## src/rtl/wb_regfile_pkg.sv

```systemverilog
// Shared MIPS datapath definitions: widths, register-zero index and common word/index types.
// Used by the writeback stage, the MEM/WB register and the forwarding unit.
package mips_pkg;

    localparam int unsigned DATA_W   = 32;
    localparam int unsigned ADDR_W   = 5;
    localparam int unsigned NUM_REGS = 1 << ADDR_W;
    localparam int unsigned REG_ZERO = 0;

    typedef logic [DATA_W-1:0] word_t;
    typedef logic [ADDR_W-1:0] regidx_t;

endpackage

```

## src/rtl/wb_regfile_if.sv

```systemverilog
// Bus between the MEM/WB register / ID stage and the writeback register file.
// The master drives writeback and read-address fields; the slave returns read data and debug status.
interface wb_regfile_if #(
    parameter int unsigned DATA_W = mips_pkg::DATA_W,
    parameter int unsigned ADDR_W = mips_pkg::ADDR_W
);

    logic [DATA_W-1:0] data_WB_IN;
    logic [DATA_W-1:0] resALU_WB_IN;
    logic [ADDR_W-1:0] mux2Output_WB_IN;
    logic              RegWrite_WB_IN;
    logic              MemtoReg_WB_IN;
    logic [ADDR_W-1:0] rs_addr;
    logic [ADDR_W-1:0] rt_addr;
    logic [DATA_W-1:0] rs_data;
    logic [DATA_W-1:0] rt_data;
    logic [DATA_W-1:0] wb_data;
    logic              wb_we;
    logic [31:0]       wb_count;

    modport master (
        output data_WB_IN, resALU_WB_IN, mux2Output_WB_IN, RegWrite_WB_IN, MemtoReg_WB_IN,
        output rs_addr, rt_addr,
        input  rs_data, rt_data, wb_data, wb_we, wb_count
    );

    modport slave (
        input  data_WB_IN, resALU_WB_IN, mux2Output_WB_IN, RegWrite_WB_IN, MemtoReg_WB_IN,
        input  rs_addr, rt_addr,
        output rs_data, rt_data, wb_data, wb_we, wb_count
    );

endinterface

```

## src/rtl/wb_regfile_wb_mux.sv

```systemverilog
// Writeback value select: load data or ALU result.
// Kept standalone so the forwarding unit can instantiate the same select.
module wb_mux #(
    parameter int unsigned DATA_W = mips_pkg::DATA_W
) (
    input  logic              sel_i,
    input  logic [DATA_W-1:0] mem_data_i,
    input  logic [DATA_W-1:0] alu_data_i,
    output logic [DATA_W-1:0] wb_data_o
);

    always_comb begin
        wb_data_o = sel_i ? mem_data_i : alu_data_i;
    end

endmodule

```

## src/rtl/wb_regfile.sv

```systemverilog
// Writeback stage plus 2^ADDR_W x DATA_W architectural register file with two read ports,
// same-cycle write-to-read bypass and a committed-write counter.
module wb_regfile #(
    parameter int unsigned DATA_W    = mips_pkg::DATA_W,
    parameter int unsigned ADDR_W    = mips_pkg::ADDR_W,
    parameter bit          BYPASS_EN = 1'b1
) (
    input  logic         clk_wb_regfile,
    input  logic         rst_n_wb_regfile,
    wb_regfile_if.slave  bus
);

    import mips_pkg::*;

    localparam int unsigned NREGS = 1 << ADDR_W;

    logic [DATA_W-1:0] regs_q [NREGS];
    logic [31:0]       wb_count_q;
    logic [31:0]       wb_count_d;

    logic [DATA_W-1:0] wb_data;
    logic              wb_we;
    logic              hit_a;
    logic              hit_b;
    logic [DATA_W-1:0] rs_data;
    logic [DATA_W-1:0] rt_data;

    wb_mux #(
        .DATA_W (DATA_W)
    ) u_wb_mux (
        .sel_i      (bus.MemtoReg_WB_IN),
        .mem_data_i (bus.data_WB_IN),
        .alu_data_i (bus.resALU_WB_IN),
        .wb_data_o  (wb_data)
    );

    // Reset gates the write enable combinationally, which also disables bypass while low.
    always_comb begin
        wb_we = rst_n_wb_regfile && bus.RegWrite_WB_IN
                && (bus.mux2Output_WB_IN != ADDR_W'(REG_ZERO));
        hit_a = BYPASS_EN && wb_we && (bus.rs_addr == bus.mux2Output_WB_IN);
        hit_b = BYPASS_EN && wb_we && (bus.rt_addr == bus.mux2Output_WB_IN);
        wb_count_d = wb_we ? (wb_count_q + 32'd1) : wb_count_q;
    end

    always_comb begin
        rs_data = '0;
        rt_data = '0;
        if (rst_n_wb_regfile && (bus.rs_addr != ADDR_W'(REG_ZERO))) begin
            rs_data = hit_a ? wb_data : regs_q[bus.rs_addr];
        end
        if (rst_n_wb_regfile && (bus.rt_addr != ADDR_W'(REG_ZERO))) begin
            rt_data = hit_b ? wb_data : regs_q[bus.rt_addr];
        end
    end

    always_ff @(posedge clk_wb_regfile or negedge rst_n_wb_regfile) begin
        if (!rst_n_wb_regfile) begin
            regs_q     <= '{default: '0};
            wb_count_q <= '0;
        end else begin
            if (wb_we) begin
                regs_q[bus.mux2Output_WB_IN] <= wb_data;
            end
            wb_count_q <= wb_count_d;
        end
    end

    assign bus.rs_data  = rs_data;
    assign bus.rt_data  = rt_data;
    assign bus.wb_data  = wb_data;
    assign bus.wb_we    = wb_we;
    assign bus.wb_count = wb_count_q;

endmodule

```

## src/flat_wrapper.sv

```systemverilog
// flat-port wrapper written by rule: the top's interface ports become plain ports
module wb_regfile_flat import mips_pkg::*;
#(
    parameter int unsigned DATA_W    = mips_pkg::DATA_W,
    parameter int unsigned ADDR_W    = mips_pkg::ADDR_W,
    parameter bit          BYPASS_EN = 1'b1
)
  (clk_wb_regfile, rst_n_wb_regfile, bus_data_WB_IN, bus_resALU_WB_IN, bus_mux2Output_WB_IN, bus_RegWrite_WB_IN, bus_MemtoReg_WB_IN, bus_rs_addr, bus_rt_addr, bus_rs_data, bus_rt_data, bus_wb_data, bus_wb_we, bus_wb_count);
  wb_regfile_if #(.DATA_W(DATA_W), .ADDR_W(ADDR_W)) bus_i ();
  input  logic clk_wb_regfile;
  input  logic rst_n_wb_regfile;
  input wire logic [$bits(bus_i.data_WB_IN)-1:0] bus_data_WB_IN;
  input wire logic [$bits(bus_i.resALU_WB_IN)-1:0] bus_resALU_WB_IN;
  input wire logic [$bits(bus_i.mux2Output_WB_IN)-1:0] bus_mux2Output_WB_IN;
  input wire logic [$bits(bus_i.RegWrite_WB_IN)-1:0] bus_RegWrite_WB_IN;
  input wire logic [$bits(bus_i.MemtoReg_WB_IN)-1:0] bus_MemtoReg_WB_IN;
  input wire logic [$bits(bus_i.rs_addr)-1:0] bus_rs_addr;
  input wire logic [$bits(bus_i.rt_addr)-1:0] bus_rt_addr;
  output wire logic [$bits(bus_i.rs_data)-1:0] bus_rs_data;
  output wire logic [$bits(bus_i.rt_data)-1:0] bus_rt_data;
  output wire logic [$bits(bus_i.wb_data)-1:0] bus_wb_data;
  output wire logic [$bits(bus_i.wb_we)-1:0] bus_wb_we;
  output wire logic [$bits(bus_i.wb_count)-1:0] bus_wb_count;
  assign bus_i.data_WB_IN = bus_data_WB_IN;
  assign bus_i.resALU_WB_IN = bus_resALU_WB_IN;
  assign bus_i.mux2Output_WB_IN = bus_mux2Output_WB_IN;
  assign bus_i.RegWrite_WB_IN = bus_RegWrite_WB_IN;
  assign bus_i.MemtoReg_WB_IN = bus_MemtoReg_WB_IN;
  assign bus_i.rs_addr = bus_rs_addr;
  assign bus_i.rt_addr = bus_rt_addr;
  assign bus_rs_data = bus_i.rs_data;
  assign bus_rt_data = bus_i.rt_data;
  assign bus_wb_data = bus_i.wb_data;
  assign bus_wb_we = bus_i.wb_we;
  assign bus_wb_count = bus_i.wb_count;
  wb_regfile #(.DATA_W(DATA_W), .ADDR_W(ADDR_W), .BYPASS_EN(BYPASS_EN)) u_core (.clk_wb_regfile(clk_wb_regfile), .rst_n_wb_regfile(rst_n_wb_regfile), .bus(bus_i));
endmodule
```

## config.mk

```make
export PLATFORM = ihp-sg13g2
export DESIGN_NAME = wb_regfile_flat
export DESIGN_NICKNAME = d
export VERILOG_FILES = /design/src/rtl/wb_regfile_pkg.sv /design/src/rtl/wb_regfile_if.sv /design/src/rtl/wb_regfile_wb_mux.sv /design/src/rtl/wb_regfile.sv /design/src/flat_wrapper.sv
export SDC_FILE = /design/constraint.sdc
export NUM_CORES = 2
export LEC_CHECK = 0
export BUFFER_PORTS_ARGS = -buffer_cell sg13g2_buf_2
export CORE_MARGIN = 22
export CORE_UTILIZATION = 35
export CTS_BUF_LIST = sg13g2_buf_4 sg13g2_buf_8
export DETAILED_ROUTE_END_ITERATION = 12
export PLACE_DENSITY_LB_ADDON = 0.12
export SLEW_MARGIN = 40
export SYNTH_ARGS = -nofsm -noshare
export SYNTH_HDL_FRONTEND = slang
export SYNTH_SLANG_ARGS = --single-unit
```

## constraint.sdc

```tcl
create_clock -name clk_wb_regfile -period 2.09 [get_ports clk_wb_regfile]
set_input_delay 0.418 -clock clk_wb_regfile [delete_from_list [all_inputs] [get_ports clk_wb_regfile]]
set_output_delay 0.418 -clock clk_wb_regfile [all_outputs]
set_load 0.02 [all_outputs]
```

; After elaboration in Yosys (flattened, before gate mapping)
; Cells that the tools add are included.
[totals]
elab_cells = 67
output_inout_bits = 129
input_bits = 83
regBits = 1056
[classes]
n_reduce_logical = 10
n_lt_le_gt_ge = 4
mux = 14
bitwise_logic = 3
add_sub_neg = 1
n_eq_ne = 2
[op_table]
columns = op, count
row1 = 1024-bit bitwise mux, 1
row2 = 32-bit binary-select mux with 5-bit select, 2
row3 = 32-bit 2-to-1 mux, 10
row4 = 32-bit demux with 5-bit select, 1
row5 = 32-bit by 1-bit adder with 32-bit output (second input constant), 1
row6 = 6-bit >= comparator (second input constant), 3
row7 = 5-bit NOT with 6-bit output, 3
row8 = 5-bit nonzero test, 3
row9 = 5-bit == test, 2
row10 = 1-bit logical AND, 7
row11 = 6-bit by 1-bit < comparator with 1-bit output (second input constant), 1

; Longest topological paths before layout
[logic_depth]
word_depth = 6
depth_mapped = 12

; Hierarchy
; Synthesis repeated with hierarchy kept, for this count alone.
[hier_totals]
cells_unflattened = 4108
hier_area_um2 = 105909.7
[modules_own_cells]
columns = mod, n_inst, cells_per_inst, seq_area_each_um2, area_each_um2
row1 = wb_regfile, 1, 4072, 50164.5, 105144.0
row2 = wb_mux, 1, 36, 0.0, 765.7

; Worst setup path after synthesis
; Ideal clock, no wire load.
[synth_path]
kind = input-to-output
start = input bus_rt_addr[0]
end = output bus_rt_data[0]
required_time_ns = 1.672
path_stages = 8
t_arrival_ns = 1.607
path_slack_ns = 0.065
cell_sequence = buf_8 -> buf_8 -> buf_4 -> buf_2 -> mux4_1 -> mux4_1 -> a22oi_1 -> o21ai_1
[synth_via]
elab_chain_cells = 6
word_cells_on_any_way = 10
classes_between = eq/ne (1) / mux (5) / bitwise (1) / reduce/logical (3)
[synth_lines]
columns = element, line_no
row1 = start: declaration, flat_wrapper.sv:18  ; input wire logic [$bits(bus_i.rt_addr)-1:0] bus_rt_addr;
row2 = 5-bit NOT with 6-bit output (not written as such), wb_regfile.sv:53  ; rt_data = hit_b ? wb_data : regs_q[bus.rt_addr];
row3 = 32-bit binary-select mux with 5-bit select, wb_regfile.sv:53
row4 = 32-bit 2-to-1 mux (not written as such) (2 in a row), wb_regfile.sv:53
row5 = 32-bit 2-to-1 mux, wb_regfile.sv:53
row6 = 32-bit 2-to-1 mux *, wb_regfile.sv:52  ; if (rst_n_wb_regfile && (bus.rt_addr != ADDR_W'(REG_ZERO))) begin
row7 = end: declaration, flat_wrapper.sv:20  ; output wire logic [$bits(bus_i.rt_data)-1:0] bus_rt_data;
; Every way passes the cells marked *; elsewhere a longest branch is shown, timed or not. The select of a mux whose other input is x is not followed.

; Worst setup path in the final report
[layout_path]
start = input bus_mux2Output_WB_IN[1]
end = output bus_rt_data[28]
[layout_via]
elab_chain_cells = 5
word_cells_on_any_way = 6
classes_between = eq/ne (1) / mux (2) / reduce/logical (3)
[layout_lines]
columns = element, line_no
row1 = start: declaration, flat_wrapper.sv:14  ; input wire logic [$bits(bus_i.mux2Output_WB_IN)-1:0] bus_mux2Output_WB_IN;
row2 = 5-bit nonzero test, wb_regfile.sv:40  ; && (bus.mux2Output_WB_IN != ADDR_W'(REG_ZERO));
row3 = 1-bit logical AND, wb_regfile.sv:40
row4 = 1-bit logical AND *, wb_regfile.sv:42  ; hit_b = BYPASS_EN && wb_we && (bus.rt_addr == bus.mux2Output_WB_IN);
row5 = 32-bit 2-to-1 mux *, wb_regfile.sv:53
row6 = 32-bit 2-to-1 mux *, wb_regfile.sv:52
; Every way passes the cells marked *; elsewhere a longest branch is shown, timed or not.

==> out/results.ini <==
[sta]
max_freq_mhz=405
skew_ns=0.00473
post-route-period-util_pct=118
timing_max_transition_violations_final=0
final_critical_path_setup_slack_ns=-0.379
layout_min_cycle_time_ns=2.47
finalHoldViolCount=0
worstMarginPinSlew_ns=0.467
max_slew_margin_pct=81.4
fin_hold_ws_ns=0.282
fanout_violations=1
grt_setup_unrepaired=yes
report.final.setup_viol=65

[yosys]
ys_types=38
post_synth_top_area_share_pct=49.2
synth_area_per_cell_sq_um=20.2
yosys.area.top_type=sg13g2_dfrbpq_1
post_synth_inst_count=5039
ys_ff_latch=1024
synthFlopType=sg13g2_dfrbpq_1
yosys_warnings=1
synth_sequential_area_ratio_pct=49.2
synth.area.top_cells=sg13g2_dfrbpq_1, sg13g2_mux4_1, sg13g2_a21oi_1
synthesis.nets=5122
syn_area_sq_um=102000

[setup_path]
cp_data_arrival_time_ns=2.05
timing.critical_path.fanout_max=3
cp-start-kind=input pin
critPathRequiredTime_ns=1.67
end_kind=output port
worst-setup-path-type=in2out

[min_path]
min-delay-path-class=reg2reg

[global_route]
grt_antenna_before_repair=1
vias_in_the_first_global_route=46600
grt_max_degree=17
global_route_wire_length_before_repair_mm=426
grt_use_total_pct=11.3
grt-ovfl-total=0

[routing]
wl_metal4_mm=6.93
wl_per_cell_um=48.8
routed-wl-metal3_mm=153
drt-total-wl_mm=307
drc_errors=0
dr_total_vias=45200
routed_via_density=7.18
top_layer_used=Metal5
metal2_layer_wirelength_in_the_final_routing_mm=147
detail-route-antenna-nets=0
drt_iter0_markers=2643
drt_pass1_iterations=5

[die]
std_cell_rows=142
die_x_um=583
die_h_um=583
total_core_area_sq_um=289000
well_tap_count=0
design.die.area_sq_um=340000
pin_count=212
floorplan.initialDensity_pct=35.2

[cells_and_area]
final_net_count=6373
areaGrowthSynthToFinish_pct=23.1
fin_cells=6294
final_util_pct=43.3
num_antenna_cells=0
post-route-cell-area_sq_um=125000
post_route_cells_drive_above_1_share_pct=21.3

[power_and_ir_drop]
power_density_nw_per_um2=428
peakVddDrop_v=0.00537
static-leakage-power_nw=11300

[clocking]
clkSinkCount=1024
cts.htree.levels=5
postCtsHoldBufs=0
tritoncts_clock_tree=built
cts_made_buffers=178
path_clk_slew_ns=0.03
clk_root_buffer_cell=sg13g2_buf_8
cts-root-to-sink-buffers=4
clock_insertion_delay_at_the_later_pin_of_the_skew_report_ns=0.49

[placed_design]
place.port_buffers=211
postPlaceCellArea_sq_um=117000
dp_slack_ns=-0.750
detailed_placement_wirelength_estimate_mm=242
globalplace.congestion=0.542
dpl.cell_count=6014

[run]
max_cap_viol_count=0

[status]
run_status=complete, but fails checks
violations=fanout limit, setup timing

synthesized netlist by cell type, types with 58 or more instances:
| library cell | instances |
|---|---|
| sg13g2_a22oi_1 | 77 |
| sg13g2_a21oi_1 | 934 |
| sg13g2_mux2_1 | 182 |
| sg13g2_buf_2 | 290 |
| sg13g2_nand2_1 | 192 |
| sg13g2_o21ai_1 | 214 |
| sg13g2_dfrbpq_1 | 1024 |
| sg13g2_nor2b_1 | 58 |
| sg13g2_buf_1 | 150 |
| sg13g2_inv_1 | 68 |
| sg13g2_buf_4 | 120 |
| sg13g2_nor2_1 | 936 |
| sg13g2_mux4_1 | 493 |
worst max-delay path: stages:
cell and delay (ns):
sg13g2_buf_2 0.07, sg13g2_buf_2 0.08, sg13g2_xor2_1 0.10, sg13g2_nor3_2 0.22, sg13g2_nand4_1 0.20, sg13g2_and3_2 0.17, sg13g2_buf_16 0.09, sg13g2_buf_16 0.07
sg13g2_a22oi_1 0.14, sg13g2_o21ai_1 0.25, sg13g2_buf_4 0.15, sg13g2_buf_8 0.08
where the power goes:
group	switching [mW]	internal (mW)
Combinational	4.01	4.80
Sequential	1.89	31.1
Clock	5.49	6.34
Total	11.4	42.3
placed cells by master (no fill, tap or decap), types with 126 or more instances in the layout:
cell	instances
sg13g2_nand2_1	186
sg13g2_buf_8	545
sg13g2_buf_4	126
sg13g2_mux4_1	493
sg13g2_buf_1	614
sg13g2_o21ai_1	214
sg13g2_buf_2	413
sg13g2_nor2_1	927
sg13g2_mux2_1	180
sg13g2_dfrbpq_1	994
sg13g2_buf_16	139
sg13g2_a21oi_1	927
metrics by stage:
step,setup TNS [ns],power [mW]
CTS,-17.23,53.4
finish,-13.41,53.7
detailed placement,-330.98,41.5
floorplan,0,38.1
global placement,-356.24,41.5
global route,-19.09,55.4
sequential cells by signal (all words and copies together) (netlist names):
name,count
u_core.regs_q,992
u_core.bus.wb_count,32
what timing repair did:
action	in CTS	in global routing
pin swaps	67	82
setup endpoints to repair	64	65
gates resized for setup	226	199
setup buffers	78	56
path summary, 6_finish.rpt:
| check | startpoint | to | slack, ns | depth (start not counted) |
|---|---|---|---|---|
| max | bus_mux2Output_WB_IN[1] | bus_rt_data[28] | -0.38 | 12 |
| min | u_core.bus.wb_count[31] | u_core.bus.wb_count[31] | 0.28 | 1 |
| max reg2reg | u_core.bus.wb_count[7] | u_core.bus.wb_count[24] | 0.62 | 8 |
| min reg2reg | u_core.bus.wb_count[31] | u_core.bus.wb_count[31] | 0.28 | 1 |
| max in group asynchronous | rst_n_wb_regfile | u_core.regs_q[965] | 0.23 | 8 |
| min in group asynchronous | rst_n_wb_regfile | u_core.regs_q[725] | 0.46 | 3 |
cells by family (layout without fill, tap and decap cells):
group / count (synthesis) / after routing / share of synthesized area, %
and+or+nand+nor: 1368 / 1368 / 10.4
AOI/OAI and AO/OA: 1272 / 1272 / 11.7
DFF: 1024 / 1024 / 49.2
muxes: 675 / 675 / 21.7
buffers and inverters: 658 / 1913 / 6.38
xor gates and xnor gates: 42 / 42 / 0.599
metal layers:
layer / vias up / track usage (%)
Metal1: 22000 / -
Metal2: 22300 / 24.8
Metal3: 854 / 20.5
Metal4: 14 / 0.235
Metal5: - / 0
final cells by class:
type	count	area [sq um]
inverters	71	406
clock inverters	5	32.7
multi-input cells	3357	45500
flip-flops and latches	1024	50200
repair buffers	1658	25000
fillers	16900	164000
clock buffers	179	4220
No activity file was read; power rests on OpenSTA's default activity.
